[src/rtl/trap_unit.sv]
// trap_unit: machine-mode trap controller with a small CSR file and a valid/ready redirect port.
// Optional feature VECTORED_IRQ_EN: vectored interrupt targets when mtvec[0] is set.
//
// state      | meaning
// S_IDLE     | watching commit for exception, mret or interrupt
// S_REDIRECT | redirect_valid/target held until redirect_ready
module trap_unit #(
    parameter int XLEN    = 32,
    parameter int NUM_IRQ = 4
) (
    input  logic               clk,
    input  logic               rst,
    input  logic               pipe_flush,
    input  logic               exc_valid,
    input  logic [4:0]         exc_cause,
    input  logic [XLEN-1:0]    exc_pc,
    input  logic               commit_valid,
    input  logic [XLEN-1:0]    commit_pc,
    input  logic               mret,
    input  logic [NUM_IRQ-1:0] irq,
    input  logic               csr_we,
    input  logic [11:0]        csr_addr,
    input  logic [XLEN-1:0]    csr_wdata,
    output logic [XLEN-1:0]    csr_rdata,
    output logic               redirect_valid,
    input  logic               redirect_ready,
    output logic [XLEN-1:0]    redirect_target,
    output logic               trap_busy
);

    localparam logic [11:0] ADDR_MSTATUS = 12'h300;
    localparam logic [11:0] ADDR_MIE     = 12'h304;
    localparam logic [11:0] ADDR_MTVEC   = 12'h305;
    localparam logic [11:0] ADDR_MEPC    = 12'h341;
    localparam logic [11:0] ADDR_MCAUSE  = 12'h342;

    typedef enum logic {
        S_IDLE     = 1'b0,
        S_REDIRECT = 1'b1
    } state_t;

    state_t state_q, state_d;

    logic               st_mie;
    logic               st_mpie;
    logic [NUM_IRQ-1:0] mie_q;
    logic [XLEN-1:0]    mtvec_q;
    logic [XLEN-1:0]    mepc_q;
    logic [XLEN-1:0]    mcause_q;

    logic [NUM_IRQ-1:0] pending;
    logic [3:0]         irq_idx;
    logic [4:0]         irq_cause;
    logic               irq_take;
    logic               can_accept;
    logic               take_exc;
    logic               take_mret;
    logic               take_irq;
    logic               take_any;
    logic [XLEN-1:0]    trap_base;
    logic [XLEN-1:0]    irq_target;
    logic [XLEN-1:0]    target_d;
    logic [XLEN-1:0]    mtvec_wdata;

    // Lowest-index pending line wins; scanning downward lets the lowest hit land last.
    always_comb begin
        pending = irq & mie_q;
        irq_idx = '0;
        for (int i = NUM_IRQ - 1; i >= 0; i--) begin
            if (pending[i]) irq_idx = 4'(i);
        end
        irq_cause = 5'd16 + {1'b0, irq_idx};
        irq_take  = commit_valid & st_mie & (|pending) & ~exc_valid & ~mret;
    end

    always_comb begin
        trap_base = {mtvec_q[XLEN-1:2], 2'b00};
`ifdef VECTORED_IRQ_EN
        irq_target  = mtvec_q[0] ? (trap_base + (XLEN'(irq_cause) << 2)) : trap_base;
        mtvec_wdata = {csr_wdata[XLEN-1:2], 1'b0, csr_wdata[0]};
`else
        irq_target  = trap_base;
        mtvec_wdata = {csr_wdata[XLEN-1:2], 2'b00};
`endif
    end

    always_comb begin
        state_d    = state_q;
        can_accept = (state_q == S_IDLE) & ~pipe_flush;
        take_exc   = can_accept & exc_valid;
        take_mret  = can_accept & mret & ~exc_valid;
        take_irq   = can_accept & irq_take;
        take_any   = take_exc | take_mret | take_irq;
        if (take_exc)       target_d = trap_base;
        else if (take_mret) target_d = mepc_q;
        else                target_d = irq_target;

        case (state_q)
            S_IDLE:     if (take_any) state_d = S_REDIRECT;
            S_REDIRECT: if (redirect_ready) state_d = S_IDLE;
        endcase
    end

    always_ff @(posedge clk or posedge rst) begin
        if (rst) begin
            state_q         <= S_IDLE;
            redirect_target <= '0;
        end else begin
            state_q <= state_d;
            if (take_any) redirect_target <= target_d;
        end
    end

    // Trap/mret updates are placed after the CSR write so they override it.
    always_ff @(posedge clk or posedge rst) begin
        if (rst) begin
            st_mie   <= 1'b0;
            st_mpie  <= 1'b0;
            mie_q    <= '0;
            mtvec_q  <= '0;
            mepc_q   <= '0;
            mcause_q <= '0;
        end else begin
            if (csr_we) begin
                case (csr_addr)
                    ADDR_MSTATUS: begin
                        st_mie  <= csr_wdata[3];
                        st_mpie <= csr_wdata[7];
                    end
                    ADDR_MIE:    mie_q    <= csr_wdata[NUM_IRQ-1:0];
                    ADDR_MTVEC:  mtvec_q  <= mtvec_wdata;
                    ADDR_MEPC:   mepc_q   <= {csr_wdata[XLEN-1:2], 2'b00};
                    ADDR_MCAUSE: mcause_q <= csr_wdata;
                    default: ;
                endcase
            end
            if (take_exc) begin
                mepc_q   <= exc_pc;
                mcause_q <= {{(XLEN-5){1'b0}}, exc_cause};
                st_mpie  <= st_mie;
                st_mie   <= 1'b0;
            end else if (take_irq) begin
                mepc_q   <= commit_pc;
                mcause_q <= {1'b1, {(XLEN-6){1'b0}}, irq_cause};
                st_mpie  <= st_mie;
                st_mie   <= 1'b0;
            end else if (take_mret) begin
                st_mie  <= st_mpie;
                st_mpie <= 1'b1;
            end
        end
    end

    always_comb begin
        csr_rdata = '0;
        case (csr_addr)
            ADDR_MSTATUS: begin
                csr_rdata[3] = st_mie;
                csr_rdata[7] = st_mpie;
            end
            ADDR_MIE:    csr_rdata = XLEN'(mie_q);
            ADDR_MTVEC:  csr_rdata = mtvec_q;
            ADDR_MEPC:   csr_rdata = mepc_q;
            ADDR_MCAUSE: csr_rdata = mcause_q;
            default:     csr_rdata = '0;
        endcase
    end

    assign redirect_valid = (state_q == S_REDIRECT);
    assign trap_busy      = (state_q != S_IDLE);

endmodule

[config.mk]
export PLATFORM = asap7
export DESIGN_NAME = trap_unit
export DESIGN_NICKNAME = d
export VERILOG_FILES = /design/src/rtl/trap_unit.sv
export SDC_FILE = /design/constraint.sdc
export NUM_CORES = 1
export LEC_CHECK = 0
export BUFFER_PORTS_ARGS = -buffer_cell BUFx2_ASAP7_75t_R
export CORE_MARGIN = 1
export CORE_UTILIZATION = 60
export CORNER = TC
export DETAILED_ROUTE_END_ITERATION = 10
export GPL_TIMING_DRIVEN = 0
export PLACE_DENSITY = 0.88
export SLEW_MARGIN = 10
export SYNTH_ARGS = -nofsm -noshare
export SYNTH_HDL_FRONTEND = slang
export SYNTH_SLANG_ARGS = --single-unit
export TNS_END_PERCENT = 30
[constraint.sdc]
# times in ps, capacitances in fF
create_clock -name clk -period 680 [get_ports clk]
set_input_delay 0 -clock clk [delete_from_list [all_inputs] [get_ports clk]]
set_output_delay 0 -clock clk [all_outputs]
set_load 3 [all_outputs]
==> results of run 1 <==
[cell usage after synthesis, drive strengths merged, types with 3 or more instances]
cell type	n
AND3	31
AND5	3
OA211	32
AND2	52
BUF	57
AO32	7
OR4	31
INV	108
OR3	10
NAND2	72
AO21	71
OR5	3
AO221	5
DFFASRHQN	133
OA21	65
OA222	32
NOR2	40
OAI21	6
[sequential cells by signal, indices dropped and copies added, names as in the netlist]
register and cells:
st_mpie 1, redirect_valid 1, mie_q 4, mcause_q 32
mtvec_q 30, redirect_target 32, mepc_q 32, st_mie 1
[metrics by stage]
| stage | utilization | hold slack, ps | cell area [sq um] | std cells |
|---|---|---|---|---|
| 2_1_floorplan | - | -3.23 | 113 | 904 |
| 4_1_cts | 0.871 | -43.3 | 154 | 1472 |
| 5_1_grt | 0.902 | 0.531 | 159 | 1546 |
| 6_report | 0.902 | 3.30 | 159 | 1546 |
| 3_5_place_dp | 0.742 | 13.4 | 131 | 1194 |
| 3_3_place_gp | 0.737 | 13.1 | 130 | 1192 |
[cells by family after synthesis]
group,count (synthesis),share of synthesized area
buffers and inverters,165,0.0854
other,1,0.000407
flip-flops,133,0.469
AO/OA/AOI/OAI,227,0.239
AND/OR/NAND/NOR,246,0.207
[worst max-delay path by stage]
stage | start | endpoint | cells after the start
final | st_mie | mepc_q[10] | 10
after global placement | rst | mepc_q[1] | 2
after detailed placement | st_mie | st_mie | 8
after floorplan | rst | mcause_q[0] | 1
after CTS | st_mie | mepc_q[2] | 11
after global routing | st_mie | mepc_q[10] | 10
[cell usage in the layout (no fill, tap or decap), types with 3 or more instances in the layout]
cell	netlist	routed
AO21x1	71	71
BUFx3	6	6
DFFASRHQNx1	133	133
OR5x1	3	3
BUFx2	48	559
BUFx6f	3	3
OAI21x1	6	6
AND3x1	31	31
OR4x1	31	31
OR3x1	10	10
NAND2x1	72	72
TIEHIx1	1	133
OA21x2	65	65
AO32x1	7	7
AND5x1	3	3
AND2x2	52	52
INVx4	0	6
NOR2x1	40	40
INVx1	108	107
OA222x2	32	32
INVx5	0	4
OA211x2	32	32
AO221x1	5	5
BUFx10	0	17
[what timing repair did]
action | 4_1_cts | 5_1_grt
endpoints found under the hold margin | 153 | 23
setup buffers | 0 | 0
resized for setup | 0 | 0
hold buffers | 246 | 74
[power by group]
| part | switching, W | internal (W) |
|---|---|---|
| sequential | 0.0000233 | 0.000247 |
| combinational | 0.000116 | 0.000116 |
| clock | 0.000107 | 0.000120 |
| total | 0.000246 | 0.000483 |
[critical path, delay by kind of cell (launching register included)]
family,cells,cell delay (ps)
AOI/OAI and AO/OA,2,46
DFF,1,64
and+or+nand+nor,3,123
buffers and inverters,5,154
[layout make-up]
class / count / area [sq um] / share of cell area
multi-input cells: 473 / 47.9 / 0.301
well taps: 98 / 2.86 / 0.0180
clock buffers: 19 / 3.65 / 0.0229
repair buffers: 512 / 38.1 / 0.239
flip-flops and latches: 133 / 50.4 / 0.317
plain buffers: 57 / 4.46 / 0.0280
inverters: 108 / 4.77 / 0.0300
clock inverters: 13 / 1.22 / 0.00769
tie cells: 133 / 5.82 / 0.0365
[routing by layer]
metal	part of all wire	up-vias	wire (um)
M7	0	-	0
M6	0.00026	0	1
M5	0.062	2	236
M4	0.20	283	746
M3	0.50	1589	1910
M2	0.24	5789	915
M1	-	3866	-
==> reports/results.txt, run 1 <==
Area contributors post-synth - DFFASRHQNx1 47%, OA21x2 6.2%, NAND2x1 5.9%, AO21x1 5.8%, OA222x2 5.2%
Max Cap Viol - 0
CTS Buf Count - 17
R2R Path Start - st_mie
Vias/cell - 7.46
# diodes - 0
Skew-Pair Late Insertion Delay - 87 ps
Max FO, Critical Path - 10
Post-Syn Instances - 772
Worst-Margin Slew - 204 ps
Capture point of the worst reg-to-reg path - mepc_q[10]
Crit-path max cell delay - 64 ps
Total wire length - 3810 um
I/O Pins - 191
Reg2reg setup slack - 280 ps
CTS H-tree lvls - 4
Busiest grt layer - M2
WHS Path Cells - 6
Post-synth top area cell - DFFASRHQNx1
GR Util M2 - 0.364
Die ar. - 237 sq um
Worst Setup End Kind - flip-flop
Row Count - 49
Fraction of layout cells with a size suffix above 1 - 0.543
GRT Resource Usage Total - 0.174
Post-route ant nets - 0
CTS tree - built
WL per Instance - 2.46 um
Worst slew margin - 0.362
Die width - 15.4 um
Pre-antenna DRT Iters - 4
Total power - 0.000729 W
Number of port buffers - 190
Register-to-Register Path Depth - 10
Clk sink count - 133
Starting Density - 0.610
YS warnings - 1
Area growth, synth to finish - 48.0%
Root Buffer - BUFx4
Seq/Total Area, Yosys - 0.469
Post-DP HPWL - 2120 um
Vias - 11500
Synth cell types - 29
Clock Path Buffers - 2
Hold/Removal Path Class - in -> reg
Synth top area share - 0.469
Worst hold endpoint - mie_q[2]
GRT M4 Usage - 0.0685
Synth Cell Area - 108 sq um
Die Y - 15.4 um
Total Neg Setup Slack - 0 ps
Core footprint - 176 sq um
Worst Path Required - 758 ps
Final setup violation count - 0
RSZ-0062 raised after global routing - no
Residual DRC - 0
Slowest-stage cell, CP - DFFASRHQNx1
Fraction of registers with async set/reset - 1.00
Place WS - 330 ps
Syn avg cell area - 0.139 sq um
Global-route wire length before repair - 5060 um
Max Transition Viols Final - 0
Gpl congestion - 0.606
M3 usage - 0.362
CP Launch Type - flip-flop
Worst-path cell chain - INVx1 > AND5x1 > OAI21x1 > BUFx2 > BUFx2 > AND3x1 > OR4x1 > BUFx2 > OA21x2 > BUFx2
Status - finished, final reports clean
PwrDens - 4580 nW/um^2
Register clock-pin slew on the reported worst setup and hold paths - 18 ps
Hold Violations, Final - 0
Synthesized flop and latch total - 133
Total grt overflow - 0
Number of global-route vias before repair - 10000
Starting DRT DRC Count - 410
Post-route worst setup slack - 280 ps
Most frequent CP cell - BUFx2
Fmax - 2.50 GHz
Maximum VDD drop - 0.00202 V
Fin nets - 1560
Tcrit/Tclk final - 0.589
Layout Skew - 6.66 ps
Min Tclk post-route - 400 ps
Filler cells - 532
Synth Flop Type - DFFASRHQNx1
Largest net degree at the start of global routing - 49
Worst Path Class, Setup - reg -> reg
Hold Crit Start - csr_addr[0]
CP arrival - 479 ps
Lkg Pwr - 136 nW
Note: power is estimated with default switching activity, not from simulation.
==> inputs of run 2 (changes only) <==
- ABC_AREA: unset -> 1
- CORE_UTILIZATION: 60 -> 57
- PLACE_DENSITY: 0.88 -> 0.83
- clock period: 680 -> 410 ps (I/O delays scaled with it)
==> run 2 against run 1 <==
  * The flow now finishes with violations (negative hold slack)
  * Sequential share of layout area down 4.1 points
  * Hold slack got worse by 3.8 ps
  * Sequential cell count is the same
  * Critical path depth up 2
  * Routed wire length is 0.71% lower
  * Area after synthesis increased by 21%
  * Non-clock buffer count grew 12
  * Via count grew 3.3%
  * Register-to-register slack worse by 260 ps
  * Design area up 15%
  * Cell count increased by 17%
  * Critical endpoint is now mepc_q[16]
  * Largest power group unchanged
==> reports/results.txt, run 2 <==
Gpl congestion - 0.589
CTS tree - built
Die Y - 17.1 um
Worst-Margin Slew - 150 ps
Lkg Pwr - 148 nW
PwrDens - 7290 nW/um^2
Area contributors post-synth - DFFASRHQNx1 39%, NOR2x1 12%, NAND3x1 8.3%, NAND2x1 6.2%, INVx1 4.8%
# diodes - 0
Post-CTS Setup Repair Bufs - 0
Syn avg cell area - 0.129 sq um
Worst Path Required - 475 ps
Skew-Pair Late Insertion Delay - 85 ps
Fraction of layout cells with a size suffix above 1 - 0.445
Tcrit/Tclk final - 0.953
# resized after CTS - 0
Post-synth top cells - 171 x NOR2x1, 144 x INVx1, 133 x DFFASRHQNx1
Number of port buffers - 190
Clk sink count - 133
CP Launch Type - flip-flop
Maximum VDD drop - 0.00304 V
Synthesized flop and latch total - 133
Post-Syn Instances - 1008
Area growth, synth to finish - 40.9%
Total power - 0.00133 W
Multi-input gate area - 67.8 sq um
Core footprint - 224 sq um
Synth top area share - 0.388
Synth Cell Area - 130 sq um
Largest net degree at the start of global routing - 53
Most common cell after layout, fill and taps aside - BUFx2
Number of global-route vias before repair - 11400
I/O Pins - 191
Hold Violations, Final - 1
CTS H-tree lvls - 4
Global-route wire length before repair - 5710 um
Row Count - 55
CTS Buf Count - 17
Synth Flop Type - DFFASRHQNx1
Clock Path Buffers - 2
Failing checks - negative hold slack
Vias/cell - 6.60
Residual DRC - 0
Total grt overflow - 0
Layout Skew - 5.47 ps
Reg2reg setup slack - 19 ps
Most frequent cells in the layout - 560 x BUFx2, 171 x NOR2x1, 143 x INVx1
Hold/Removal Path Class - in -> reg
Die width - 17.1 um
YS warnings - 1
Vias - 11900
Register clock-pin slew on the reported worst setup and hold paths - 16 ps
Fmax - 2.56 GHz
GRT Resource Usage Total - 0.152
Worst Setup End Kind - flip-flop
Worst slew margin - 0.531
Post-synth top area cell - DFFASRHQNx1
Most common cell in the synthesized netlist - NOR2x1
Seq/Total Area, Yosys - 0.388
WL per Instance - 2.10 um
Worst Path Class, Setup - reg -> reg
Fin nets - 1806
Reg area - 50.4 sq um
Max FO, Critical Path - 10
Status - finished, violations left
Final setup violation count - 0
Total wire length - 3780 um
Root Buffer - BUFx4
Top Registers - mcause_q: 32 flops, mepc_q: 32 flops, redirect_target: 32 flops
Synth cell types - 28
Max Transition Viols Final - 0
Hold Slack - -0.538 ps
Cell area after placement - 154 sq um
Min Tclk post-route - 391 ps
RSZ-0062 raised after global routing - no
Post-DP HPWL - 2410 um
Die ar. - 292 sq um
Starting Density - 0.581
Max Cap Viol - 0
Hold Buf Count CTS - 299
Fin area - 183 sq um
Post-route ant nets - 0
Fraction of registers with async set/reset - 1.00
Filler cells - 947
Starting DRT DRC Count - 192
CP arrival - 456 ps
Pre-antenna DRT Iters - 6
-- run 2: cell types whose count changed after synthesis, sizes merged, moves of 33 or more --
cell   previous run  this run
OAI21             6        52
AOI21             2        35
INV             108       148
OR2               1        62
NAND3             1        68
AND2             52         6
NOR2             40       175
-- run 2: path summary, 6_finish.rpt --
path / from / end / cells past startpoint
max: redirect_valid / mepc_q[16] / 12
max in group asynchronous: rst / mepc_q[24] / 7
min: csr_wdata[28] / mcause_q[28] / 6
min reg2reg: redirect_target[23] / redirect_target[23] / 2
min in group asynchronous: rst / mcause_q[29] / 7
max reg2reg: redirect_valid / mepc_q[16] / 12
-- run 2: area by class of cell --
cell class              count  share of cell area
multi-input cells         667               0.370
flip-flops and latches    133               0.275
repair buffers            522               0.212
inverters                 148              0.0360
tie cells                 133              0.0318
plain buffers              59              0.0281
clock buffers              27              0.0268
well taps                 110              0.0175
clock inverters             5             0.00223
-- run 2: metrics by stage --
step           utilization  TNS (ps)  cells  worst slack (ps)
2_1_floorplan            -         0   1140              51.4
5_1_grt              0.818         0   1804              12.4
6_report             0.818         0   1804              19.4
4_1_cts              0.808         0   1773              31.8
3_3_place_gp         0.683     -9123   1440             -76.9
3_5_place_dp         0.687         0   1442              77.9
-- run 2: cell families (layout without fill, tap and decap cells) --
| kind of cell | count (synthesis) | in the layout | synth area share |
|---|---|---|---|
| flops | 133 | 133 | 0.388 |
| simple gates | 449 | 449 | 0.346 |
| compound gates | 218 | 218 | 0.176 |
| buf+inv | 207 | 761 | 0.0900 |
| other cells | 1 | 133 | 0.000336 |
-- run 2: metal layers --
layer	GRT usage	routed length (um)
M7	0	0
M6	0	0
M5	0.0473	161
M4	0.0416	528
M3	0.328	1940
M2	0.326	1150
-- run 2: worst max-delay path: stages (launching register included) --
cell and delay (ps):
DFFASRHQNx1 68, INVx3 17, NOR2x2 19, BUFx3 36, NAND3x2 22, NOR2x1 45, BUFx2 48, AO21x1 25
BUFx2 20, NOR2x1 9, BUFx2 21, AOI21x1 11, BUFx2 20
-- run 2: power by group --
part	total, W	switching, W	internal (W)	leakage (nW)
sequential	0.000475	0.0000519	0.000423	22.2
combinational	0.000458	0.000237	0.000220	118
clock	0.000402	0.000157	0.000245	7.57
==> inputs of run 3 (changes only) <==
- CORE_ASPECT_RATIO: unset -> 0.5
==> run 3 against run 2 <==
  * Clock power grew 30%
  * Core utilization is 1.1 points lower
  * Via count rose by 1.3%
  * Clock-buffer cell count decreased by 2
  * Global-route usage grew 0.56 points
  * First-iteration DRC count increased by 29%
  * The run now ends clean
  * Register-to-register slack improved by 18 ps
  * Fmax up 4.9%
  * Design area decreased by 0.95%
==> reports/results.txt, run 3 (same netlist as run 2, synthesis figures left out) <==
Status - finished, final reports clean
Worst Path Class, Setup - reg -> reg
WHS Path Cells - 6
Worst-path cell chain - INVx3 > NOR2x2 > BUFx3 > NAND3x2 > NOR2x1 > BUFx2 > AO21x1 > BUFx2 > NOR2x1 > BUFx2 > AOI21x1
Place WS - 81.9 ps
Core footprint - 225 sq um
RSZ-0062 raised after global routing - no
Fin nets - 1771
Worst-Margin Slew - 153 ps
Sequential Power Share - 0.330
Starting Density - 0.579
I/O Pins - 191
Reg2reg setup slack - 38 ps
Global-route wire length before repair - 5840 um
Clock Path Buffers - 2
Gpl congestion - 0.574
Die width - 23.4 um
Top Registers - mcause_q: 32 flops, mepc_q: 32 flops, redirect_target: 32 flops
Fmax - 2.69 GHz
CTS tree - built
Max Transition Viols Final - 0
Multi-input gate area - 67.8 sq um
WL M3 - 1940 um
Pre-antenna DRT Iters - 4
Hold/Removal Path Class - in -> reg
Lkg Pwr - 148 nW
Die Y - 12.7 um
Hold Violations, Final - 0
CP arrival - 429 ps
Number of port buffers - 190
Worst slew margin - 0.521
WL per Instance - 2.23 um
Vias/cell - 6.95
Total grt overflow - 0
# diodes - 0
NetSw - 0.000474 W
PwrDens - 7980 nW/um^2
CP endpoint - mepc_q[15]
Register-to-Register Path Depth - 11
Fin util - 0.808
Worst Setup End Kind - flip-flop
Comb pwr share - 0.308
Slowest-stage cell, CP - DFFASRHQNx1
Most frequent cells in the layout - 524 x BUFx2, 171 x NOR2x1, 143 x INVx1
Sw Share - 0.327
Post-route ant nets - 0
Register clock-pin slew on the reported worst setup and hold paths - 13 ps
Min Tclk post-route - 372 ps
Hold Buf Count CTS - 289
# resized after CTS - 0
Filler cells - 948
Maximum VDD drop - 0.00535 V
Residual DRC - 0
Internal Power - 0.000974 W
Row Count - 39
Capture point of the worst reg-to-reg path - mepc_q[15]
Clk sink count - 133
Layout Skew - 7.01 ps
WL M4 - 619 um
Most common cell after layout, fill and taps aside - BUFx2
Number of global-route vias before repair - 11500
Starting DRT DRC Count - 247
Hold Crit Start - exc_pc[17]
Most frequent CP cell - BUFx2
Die ar. - 296 sq um
Post-route worst setup slack - 37.6 ps
Total power - 0.00145 W
Final setup violation count - 0
Vias - 12100
Clock share of power - 0.362
Max FO, Critical Path - 10
Worst Path Required - 467 ps
Setup crit start - redirect_valid
Post-CTS Setup Repair Bufs - 0
Post-Layout Cell Count - 1736
Total wire length - 3860 um
Crit-path max cell delay - 66 ps
GRT Resource Usage Total - 0.158
Skew-Pair Late Insertion Delay - 80 ps
Tcrit/Tclk final - 0.908
Largest net degree at the start of global routing - 54
CP Launch Type - flip-flop
Routed length on M2 - 1130 um
Root Buffer - BUFx8
Max Cap Viol - 0
Fraction of layout cells with a size suffix above 1 - 0.432
CTS Buf Count - 17
Area growth, synth to finish - 39.5%
Post-DP HPWL - 2440 um
Dpl cells - 1410
CTS H-tree lvls - 4
R2R Path Start - redirect_valid
Reg area - 50.4 sq um
==> run 3: changes by cell type in the layout (fill, tap and decap cells not counted) <==
cell | before | now
BUFx10 | 19 | 3
BUFx4 | 1 | 0
BUFx2 | 560 | 524
INVx3 | 3 | 6
BUFx16f | 0 | 16
INVx5 | 0 | 1
INVx4 | 4 | 1
==> run 3: power groups by stage <==
stage	Clock (W)	Combinational, W	Sequential [W]
after floorplan	0	0.000291	0.000474
after global placement	0	0.000370	0.000481
after detailed placement	0	0.000377	0.000480
after CTS	0.000522	0.000433	0.000475
after global routing	0.000536	0.000463	0.000481
final	0.000524	0.000446	0.000477
==> run 3: critical path, delay by kind of cell, from the launching register on <==
kind / cells / cell delay [ps]
simple gates: 4 / 94
compound gates: 2 / 38
flops: 1 / 66
buf+inv: 5 / 145
==> run 3: worst min-delay path by stage <==
stage	endpoint	slack, ps
CTS	mepc_q[17]	-20
global placement	mie_q[1]	24
finish	mepc_q[17]	0.07
detailed placement	mcause_q[9]	23
floorplan	mie_q[0]	4
global route	mepc_q[17]	-0.5
==> run 3: per-layer routing <==
metal / up-vias / part of all wire / global-route usage
M7: - / 0 / 0
M3: 1240 / 0.50 / 0.325
M1: 4309 / - / -
M6: 0 / 0.00026 / 0
M4: 215 / 0.16 / 0.0537
M2: 6295 / 0.29 / 0.345
M5: 2 / 0.045 / 0.0516
==> run 3: final cells by class <==
cell class	count	share of cell area
well taps	78	0.0125
multi-input cells	667	0.374
tie cells	133	0.0321
flip-flops and latches	133	0.278
plain buffers	59	0.0284
inverters	148	0.0363
clock buffers	25	0.0363
repair buffers	487	0.200
clock inverters	6	0.00257
==> run 3: stage by stage <==
step	hold WS (ps)	cell area (sq um)	TNS (ps)
final	0.0745	181	0
after global routing	-0.523	181	0
after CTS	-20.3	181	0
after detailed placement	23.2	153	0
after global placement	23.7	152	-7658
after floorplan	4.34	136	0
